### src/rtl/pwm_cmd_parser.sv
// pwm_cmd_parser: parses ASCII D/A/B commands into pwm_core duty/pow2/pow5.
// Define PWM_CMD_ACK_EN to enable the 'K'/'E' acknowledge channel.
module pwm_cmd_parser #(
  parameter int unsigned DUTY_RESET     = 50,
  parameter int unsigned POW2_RESET     = 0,
  parameter int unsigned POW5_RESET     = 0,
  parameter int unsigned TIMEOUT_CYCLES = 50_000_000
) (
  input  logic       clk,
  input  logic       rstn,
  input  logic [7:0] rx_data,
  input  logic       rx_valid,
  output logic       rx_ready,
  output logic [6:0] duty_percent,
  output logic [1:0] pow2,
  output logic [1:0] pow5,
  output logic       cfg_update,
  output logic       cmd_error,
  output logic [7:0] tx_data,
  output logic       tx_valid,
  input  logic       tx_ready
);

  localparam int TW = $clog2(TIMEOUT_CYCLES + 1);
  localparam logic [TW-1:0] TLAST = TW'(TIMEOUT_CYCLES - 1);

  typedef enum logic [2:0] {
    IDLE,
    DUTY,
    P2,
    P5,
    FLUSH
  } state_t;

  state_t        state;
  logic [6:0]    acc;
  logic [1:0]    ndig;
  logic [TW-1:0] cnt;
  logic          hold;

  logic [7:0] lc;
  logic [3:0] digit;
  logic       is_term;
  logic       is_space;
  logic       is_digit;
  logic       take;

  // Setting bit 5 folds upper-case letters onto lower-case.
  assign lc       = rx_data | 8'h20;
  assign digit    = rx_data[3:0];
  assign is_term  = (rx_data == 8'h0d) || (rx_data == 8'h0a);
  assign is_space = (rx_data == 8'h20);
  assign is_digit = (rx_data >= 8'h30) && (rx_data <= 8'h39);
  assign take     = rx_valid && rx_ready;

  always_ff @(posedge clk) begin
    if (!rstn) begin
      state        <= IDLE;
      acc          <= '0;
      ndig         <= '0;
      cnt          <= '0;
      duty_percent <= 7'(DUTY_RESET);
      pow2         <= 2'(POW2_RESET);
      pow5         <= 2'(POW5_RESET);
      cfg_update   <= 1'b0;
      cmd_error    <= 1'b0;
    end else begin
      cfg_update <= 1'b0;
      cmd_error  <= 1'b0;
      if (take) begin
        cnt <= '0;
        unique case (state)
          IDLE: begin
            acc  <= '0;
            ndig <= '0;
            unique case (1'b1)
              lc == 8'h64:         state <= DUTY;
              lc == 8'h61:         state <= P2;
              lc == 8'h62:         state <= P5;
              is_term || is_space: state <= IDLE;
              default:             cmd_error <= 1'b1;
            endcase
          end
          DUTY: begin
            if (is_term) begin
              state <= IDLE;
              if (ndig == 2'd0) begin
                cmd_error <= 1'b1;
              end else begin
                duty_percent <= acc;
                cfg_update   <= 1'b1;
              end
            end else if (is_digit && ndig != 2'd2) begin
              acc  <= acc * 7'd10 + 7'(digit);
              ndig <= ndig + 2'd1;
            end else begin
              state <= FLUSH;
            end
          end
          P2, P5: begin
            if (is_term) begin
              state <= IDLE;
              if (ndig == 2'd0) begin
                cmd_error <= 1'b1;
              end else begin
                if (state == P2) pow2 <= acc[1:0];
                else pow5 <= acc[1:0];
                cfg_update <= 1'b1;
              end
            end else if (is_digit && ndig == 2'd0 && digit <= 4'd3) begin
              acc  <= 7'(digit);
              ndig <= 2'd1;
            end else begin
              state <= FLUSH;
            end
          end
          FLUSH: begin
            if (is_term) begin
              state     <= IDLE;
              cmd_error <= 1'b1;
            end
          end
          default: state <= IDLE;
        endcase
      end else if (state != IDLE && !hold) begin
        if (cnt == TLAST) begin
          state     <= IDLE;
          cmd_error <= 1'b1;
          cnt       <= '0;
        end else begin
          cnt <= cnt + 1'b1;
        end
      end
    end
  end

`ifdef PWM_CMD_ACK_EN
  logic pulse;
  logic tx_busy;
  logic ack_k;

  // The pulse cycle itself presents the ack; tx_busy keeps it until taken.
  assign pulse = cfg_update | cmd_error;

  always_ff @(posedge clk) begin
    if (!rstn) begin
      tx_busy <= 1'b0;
      ack_k   <= 1'b0;
    end else begin
      tx_busy <= tx_valid && !tx_ready;
      if (pulse) ack_k <= cfg_update;
    end
  end

  assign tx_valid = pulse | tx_busy;
  assign tx_data  = !tx_valid ? 8'h00 :
                    (pulse ? cfg_update : ack_k) ? 8'h4b : 8'h45;
  assign rx_ready = !tx_valid;
  assign hold     = tx_valid;
`else
  logic unused_tx_ready;

  assign unused_tx_ready = tx_ready;
  assign tx_valid        = 1'b0;
  assign tx_data         = 8'h00;
  assign rx_ready        = 1'b1;
  assign hold            = 1'b0;
`endif

endmodule
### config.mk
export PLATFORM = asap7
export DESIGN_NAME = pwm_cmd_parser
export DESIGN_NICKNAME = d
export VERILOG_FILES = /design/src/rtl/pwm_cmd_parser.sv
export SDC_FILE = /design/constraint.sdc
export NUM_CORES = 1
export LEC_CHECK = 0
export ABC_AREA = 1
export ABC_CLOCK_PERIOD_IN_PS = 490
export BUFFER_PORTS_ARGS = -buffer_cell BUFx2_ASAP7_75t_R
export CAP_MARGIN = 20
export CORE_UTILIZATION = 55
export CORNER = WC
export CTS_CLUSTER_DIAMETER = 8
export CTS_CLUSTER_SIZE = 25
export DETAILED_ROUTE_END_ITERATION = 7
export GPL_TIMING_DRIVEN = 0
export MAX_ROUTING_LAYER = M5
export PLACE_DENSITY_LB_ADDON = 0.3
export SETUP_SLACK_MARGIN = 50.0
export SLEW_MARGIN = 5
export SYNTH_ARGS = -nofsm -noshare
export SYNTH_HDL_FRONTEND = slang
export SYNTH_SLANG_ARGS = --single-unit
export TNS_END_PERCENT = 10
### constraint.sdc
# times in ps, capacitances in fF
create_clock -name clk -period 490 [get_ports clk]
set_input_delay 147 -clock clk [delete_from_list [all_inputs] [get_ports clk]]
set_output_delay 147 -clock clk [all_outputs]
set_load 10 [all_outputs]
==> results by group, run 1 <==
Outcome
  • Status: completed

Logic synthesis
  • Asr flop ratio synth: 0
  • Top cells by area, synth: DFFHQNx1, NOR2x1, NAND2x1
  • Largest family of logic cells by synthesized area: simple AND/OR/NAND/NOR gates
  • Post-synth design cell area: about 52 µm²
  • Yosys top cell area share: 0.285
  • Syn Inst Count: 427
  • Post-synthesis sequential area ratio: 0.285
  • Most common library cells after synthesis: INVx1, DFFHQNx1, NOR2x1, NAND2x1, AND2x2
  • Yosys warnings: 1
  • Adder-cell share of the synthesized area: 0.0156
  • Top FF cell, synth: DFFHQNx1
  • Xor/xnor share of the synthesized area: 0.0215
  • Count leader, synth: INVx1
  • Synth area leader: DFFHQNx1
  • Compound-gate portion of the synthesized area: 0.171
  • Simple-gate share of the synthesized area: 0.377
  • Yosys cell types: 40
  • Syn Area/Cell: 0.122 µm²
  • Seq cells post-synth: 51

Timing
  • Slew HR: 0.627
  • Worst Clk Skew: 8.67 ps
  • RSZ-0062 raised after global routing: yes
  • Worst setup margin: about 31 ps
  • Fin crit share: 0.936
  • Max-slew violations: 0
  • WHS: 84.4 ps
  • Tmin final: 459 ps
  • Hold Violations, Final: 0
  • Final setup violation count: 0
  • Worst Max-Slew Pin Slew: 119 ps
  • Maximum achievable frequency: 2180 MHz
  • Setup TNS: 0 ps

Routing
  • DRC: 0
  • Vias per inst: about 6.0
  • Initial drt markers: 86
  • Post-Route WL: 787 µm
  • Via count: 3231
  • Pre-antenna DRT Iters: 3
  • Antenna-violating nets left: 0
  • Avg WL per Cell: 1.47 µm

Clock tree
  • CTS Hold Bufs: 0
  • Clock slew at reported path FFs: 68 ps
  • Worst skew pair latency: 86 ps
  • Root Buffer: BUFx2
  • Clock Sinks: 51
  • CTS tree: built
  • CTS Buffer Depth: 2
  • H-tree levels: 2
  • Cts bufs inserted: 5

Job
  • Max-Cap Viols: 0

Worst setup path
  • Req. time, crit path: approximately 560 ps
  • Critical Path Most Common Cell: XOR2x2
  • Crit path max fanout: 4
  • Critical Path Sink Type: register
  • Crit-path max cell delay: 94 ps
  • Critical path arrival: 531 ps
  • Slowest-stage cell, CP: DFFHQNx1
  • CP Cell Sequence: BUFx6f, NOR2x2, FAx1, FAx1, XOR2x2, XOR2x2, XOR2x2, AND2x2, OAI21x1, NOR2x2
  • Startpoint Class: register
  • WS Path Type: reg -> reg
  • Buf/Inv on CP: 1
  • Top Family by Delay on Critical Path: XOR/XNOR gates
  • R2R Setup Slk: 31 ps

Final layout
  • P&R area growth vs syn: 9.68%
  • Share of layout cells above drive strength 1: 0.358
  • Fin cells: 536
  • Ant diodes: 0
  • Nets: slightly below 500
  • Fin util: 0.624
  • Fin area: 57.3 µm²

GRT
  • First-pass GRT wire length: 1390 µm
  • Via count of the first global-routing pass: between 3000 and 4000
  • Total grt overflow: 0
  • GRT Total Usage: 0.0976
  • Pin count of the biggest net entering global routing: 15

Place
  • Post-place setup slack: -37.5 ps
  • Dpl cells: 525
  • IO Port Bufs: 20
  • Post-DP Area: roughly 56 µm²
  • Routability cong.: 0.525
  • Hpwl dp: 642 µm

Die
  • Die width: 11.7 µm
  • Total core area: 91.9 µm²
  • Die area: 138 µm²
  • # rows: 35
  • Die H: 11.7 µm
  • Io pins: 35
  • Initial Util: 0.569

Pwr
  • PwrDens: between 2000 and 3000 nW/µm²
  • Maximum vdd ir drop: 1.01 mV
  • Design Power: 0.171 mW
  • Leakage power: 740 nW

Worst hold path
  • Hold WC Path Type: reg -> reg
[placed cells by master, fill, tap and decap left out, drive strengths merged]
cell | netlist | routed
AO32 | 3 | 3
AOI21 | 15 | 15
FA | 4 | 4
AND4 | 3 | 3
AO21 | 16 | 16
TIEHI | 1 | 1
OR2 | 3 | 3
OA211 | 6 | 6
OR4 | 2 | 2
XNOR2 | 1 | 1
NOR2 | 55 | 55
NAND3 | 12 | 12
OR3 | 5 | 5
XOR2 | 6 | 6
AOI211 | 6 | 6
DFFHQN | 51 | 51
NAND2 | 39 | 39
OA21 | 11 | 11
NOR3 | 5 | 5
OR5 | 1 | 1
BUF | 29 | 59
AND3 | 27 | 27
OAI21 | 22 | 22
INV | 72 | 73
TIELO | 1 | 9
AND2 | 31 | 31
[flip-flops by register name, indices dropped and copies added (netlist names)]
signal	count
cnt	26
cfg_update	1
pow2	2
ndig	2
state	3
pow5	2
duty_percent	7
cmd_error	1
acc	7
[cell type report]
class	instances	area (µm²)
Timing Repair Buffer	24	1.76
Fill cell	519	34.5
Buffer	29	3.57
Tap cell	70	2.04
Clock inverter	1	0.0729
Tie cell	10	0.437
Multi-Input combinational cell	273	30.7
Inverter	72	3.43
Clock buffer	6	0.437
Sequential cell	51	14.9
[logic make-up after synthesis]
logic type,after synthesis
and+or+nand+nor,183
buffers and inverters,101
AOI/OAI and AO/OA,79
DFF,51
xor gates and xnor gates,7
adders and majority gates,4
other,2
[final timing paths]
check                           depth (start not counted)     from       to
worst max-delay path                                   10   acc[0]   acc[6]
worst min-delay path                                    1  cnt[21]  cnt[21]
worst max register to register                         10   acc[0]   acc[6]
worst min register to register                          1  cnt[21]  cnt[21]
[power by group]
| group | internal, mW | leakage, nW | switching [mW] |
|---|---|---|---|
| combinational | 0.0124 | 601 | 0.0193 |
| sequential | 0.0974 | 132 | 0.000897 |
| clock | 0.0105 | 6.72 | 0.0296 |
| total | 0.120 | 740 | 0.0498 |
[metal layers]
metal  GRT usage  routed length, µm  up-vias
M7             -                  0        -
M6             -                  0        0
M5        0.0212                 28        0
M4        0.0170                 30       27
M3         0.166                428       97
M2         0.157                301     1715
M1             -                  -     1392
[timing repair]
action / in CTS / in global routing
endpoints found under the setup margin: 2 / 14
pin swaps: 7 / 2
gates cloned: 0 / 0
gates resized for setup: 4 / 2
setup buffers: 4 / 0
Power figures use the tool's default switching activity.
==> run 2, diff against run 1 <==
--- a/config.mk
+++ b/config.mk
@@ -6,7 +6,7 @@
 export NUM_CORES = 1
 export LEC_CHECK = 0
 export ABC_AREA = 1
-export ABC_CLOCK_PERIOD_IN_PS = 490
+export ABC_CLOCK_PERIOD_IN_PS = 390
 export BUFFER_PORTS_ARGS = -buffer_cell BUFx2_ASAP7_75t_R
 export CAP_MARGIN = 20
 export CORE_UTILIZATION = 55
@@ -16,10 +16,9 @@
 export DETAILED_ROUTE_END_ITERATION = 7
 export GPL_TIMING_DRIVEN = 0
 export MAX_ROUTING_LAYER = M5
-export PLACE_DENSITY_LB_ADDON = 0.3
+export PLACE_DENSITY = 0.79
 export SETUP_SLACK_MARGIN = 50.0
 export SLEW_MARGIN = 5
 export SYNTH_ARGS = -nofsm -noshare
 export SYNTH_HDL_FRONTEND = slang
 export SYNTH_SLANG_ARGS = --single-unit
-export TNS_END_PERCENT = 10
==> constraint.sdc (replaced) <==
# times in ps, capacitances in fF
create_clock -name clk -period 390 [get_ports clk]
set_input_delay 117 -clock clk [delete_from_list [all_inputs] [get_ports clk]]
set_output_delay 117 -clock clk [all_outputs]
set_load 10 [all_outputs]
==> run 2 against run 1 <==
Against the previous run:
- the flow now finishes with violations (negative setup slack)
- core utilization is 14 points higher
- non-clock buffer count up 98
- first-iteration DRC count fell by 38%
- design area increased by 22%
- final cell count is 18% higher
- total power rose by 34%
- combinational power increased by 54%
- maximum frequency down 2.8%
- setup slack got worse by 110 ps
- routed wire length increased by 26%
- critical path type unchanged
==> results by group, run 2 (same netlist as run 1, synthesis figures left out) <==
Outcome
  • Status: finished, violations left
  • Failing checks: negative setup slack

Routing
  • Post-Route WL: 992 µm (+26%)
  • Antenna-violating nets left: 0 (unchanged)
  • Pre-antenna DRT Iters: 2 (-1)
  • DRC: 0 (unchanged)
  • Avg WL per Cell: 1.56 µm (+6.4%)
  • Vias per inst: 5.98 (-0.73%)
  • Initial drt markers: 53 (-38%)
  • Via count: 3800 (+18%)

Timing
  • RSZ-0062 raised after global routing: yes
  • Worst Clk Skew: 10.1 ps (+1.43 ps)
  • Setup TNS: -226 ps (-226 ps)
  • Slew HR: 0.688 (+0.0609)
  • Worst setup margin: -82.2 ps (-113 ps)
  • Final setup violation count: 13 (+13)
  • Worst Max-Slew Pin Slew: 99.7 ps (-19.5 ps)
  • Max-slew violations: 0 (unchanged)
  • Fin crit share: 1.21 (+0.274)
  • Hold Violations, Final: 0 (unchanged)
  • Maximum achievable frequency: 2120 MHz (-2.8%)
  • Tmin final: 472 ps (+13.4 ps)
  • WHS: 69.4 ps (-15.0 ps)

Die
  • # rows: 35 (unchanged)
  • Initial Util: 0.569 (unchanged)
  • Total core area: 91.9 µm² (unchanged)
  • Die width: 11.7 µm (unchanged)
  • Die H: 11.7 µm (unchanged)
  • Die area: 138 µm² (unchanged)
  • Io pins: 35 (unchanged)

GRT
  • GRT Total Usage: 0.117 (+0.0193)
  • First-pass GRT wire length: 1650 µm (+18%)
  • Total grt overflow: 0 (unchanged)
  • Via count of the first global-routing pass: 3804 (+15%)
  • Pin count of the biggest net entering global routing: 16 (+1)

Clock tree
  • Worst skew pair latency: 90 ps (+4 ps)
  • Clock Sinks: 51 (unchanged)
  • Cts bufs inserted: 5 (unchanged)
  • CTS Buffer Depth: 2 (unchanged)
  • H-tree levels: 2 (unchanged)
  • CTS tree: built
  • Clock slew at reported path FFs: 72 ps (+4 ps)
  • Root Buffer: BUFx2

Final layout
  • Share of layout cells above drive strength 1: 0.517 (+0.158)
  • Ant diodes: 0 (unchanged)
  • Most common cell after layout, fill and taps aside: BUFx2
  • Most frequent cells in the layout: BUFx2, INVx1, DFFHQNx1, BUFx6f, NOR2x1
  • Top reg by flops: cnt
  • Fin util: 0.761 (+0.137)
  • Max reg flops: 26 (unchanged)
  • Fin area: 69.9 µm² (+22%)
  • P&R area growth vs syn: 33.7%
  • Nets: 580 (+20%)
  • Fin cells: 635 (+18%)
  • Fillers: 408 (-21%)
  • Biggest regs: cnt (26), acc (7), duty_percent (7)

Place
  • IO Port Bufs: 20 (unchanged)
  • Dpl cells: 525 (unchanged)
  • Routability cong.: 0.538 (+2.5%)
  • Hpwl dp: 647 µm (+0.78%)
  • Post-DP Area: 57.3 µm² (+1.7%)
  • Post-place setup slack: -108 ps (-70.8 ps)

Pwr
  • P_int: 0.159 mW (+32%)
  • Design Power: 0.228 mW (+34%)
  • Clock Power Share: 0.240 (+0.005)
  • Gate power share: 0.218 (+0.029)
  • Sw frac: 0.300 (+0.00858)
  • Switch Pwr: 0.0685 mW (+37%)
  • Leakage power: 1100 nW (+49%)
  • Maximum vdd ir drop: 1.45 mV (+45%)
  • Sequential share of power: 0.541 (-0.035)
  • PwrDens: 3270 nW/µm² (+9.6%)

Worst setup path
  • FF-to-FF Start: acc[0]
  • Crit-path max cell delay: 98 ps (+4 ps)
  • Critical Path Most Common Cell: XOR2x2
  • Slowest-stage cell, CP: DFFHQNx1
  • Worst setup path start: acc[0]
  • Critical Path Sink Type: register
  • CP Cell Sequence: BUFx6f, NOR2x2, FAx1, FAx1, XOR2x2, XOR2x2, XOR2x2, AND2x2, OAI21x1, NOR2x2
  • Startpoint Class: register
  • Critical path arrival: 542 ps (+11 ps)
  • Crit path max fanout: 4 (unchanged)
  • Req. time, crit path: 459 ps (-102 ps)
  • WS Path Type: reg -> reg

Worst hold path
  • Hold_sp: rstn
  • Hold WC Path Type: in -> reg

Job
  • Max-Cap Viols: 0 (unchanged)
## run 2: cell types whose count changed in the layout (fill, tap and decap cells not counted), sizes merged
cell	previous run	this run
BUF	59	157
INV	73	74
## run 2: critical path, delay by kind of cell, from the launching register on
family | cells | cell delay, ps
AOI/OAI and AO/OA | 1 | 19
xor gates and xnor gates | 3 | 148
adders and majority gates | 2 | 86
buffers and inverters | 1 | 36
DFF | 1 | 98
and+or+nand+nor | 3 | 65
## run 2: timing repair
| item | CTS | global route |
|---|---|---|
| hold buffers | 0 | 0 |
| setup buffers | 79 | 22 |
| resized for setup | 90 | 26 |
| endpoints found under the setup margin | 60 | 63 |
| pin swaps | 50 | 46 |
| cloned | 1 | 0 |
## run 2: power groups by stage
stage          sequential (mW)  clock (mW)  combinational [mW]
2_1_floorplan            0.129           0              0.0372
3_3_place_gp             0.129           0              0.0411
3_5_place_dp             0.129           0              0.0415
4_1_cts                  0.124      0.0547              0.0483
5_1_grt                  0.124      0.0578              0.0518
6_report                 0.124      0.0549              0.0498
## run 2: final cells by class
class                   instances  area, µm²  share of cell area
repair buffers                122       12.0               0.172
plain buffers                  29       3.92              0.0561
flip-flops and latches         51       14.9               0.213
clock inverters                 2      0.146             0.00209
multi-input cells             273       32.2               0.461
well taps                      70       2.04              0.0292
clock buffers                   6      0.437             0.00626
tie cells                      10      0.437             0.00626
inverters                      72       3.76              0.0538
## run 2: worst paths after layout
path,end,slack (ps),cells after the start
setup / recovery,acc[6],-82,10
hold / removal,acc[0],69,3
setup reg to reg,acc[6],-82,10
hold reg to reg,acc[6],100,2
## run 2: per-layer routing
layer / vias to the layer above / global-route usage / wire length [µm]
M1: 1589 / - / -
M2: 2043 / 0.180 / 358
M3: 130 / 0.210 / 557
M4: 38 / 0.0178 / 45
M5: 0 / 0.0218 / 31
M6: 0 / - / 0
M7: - / - / 0
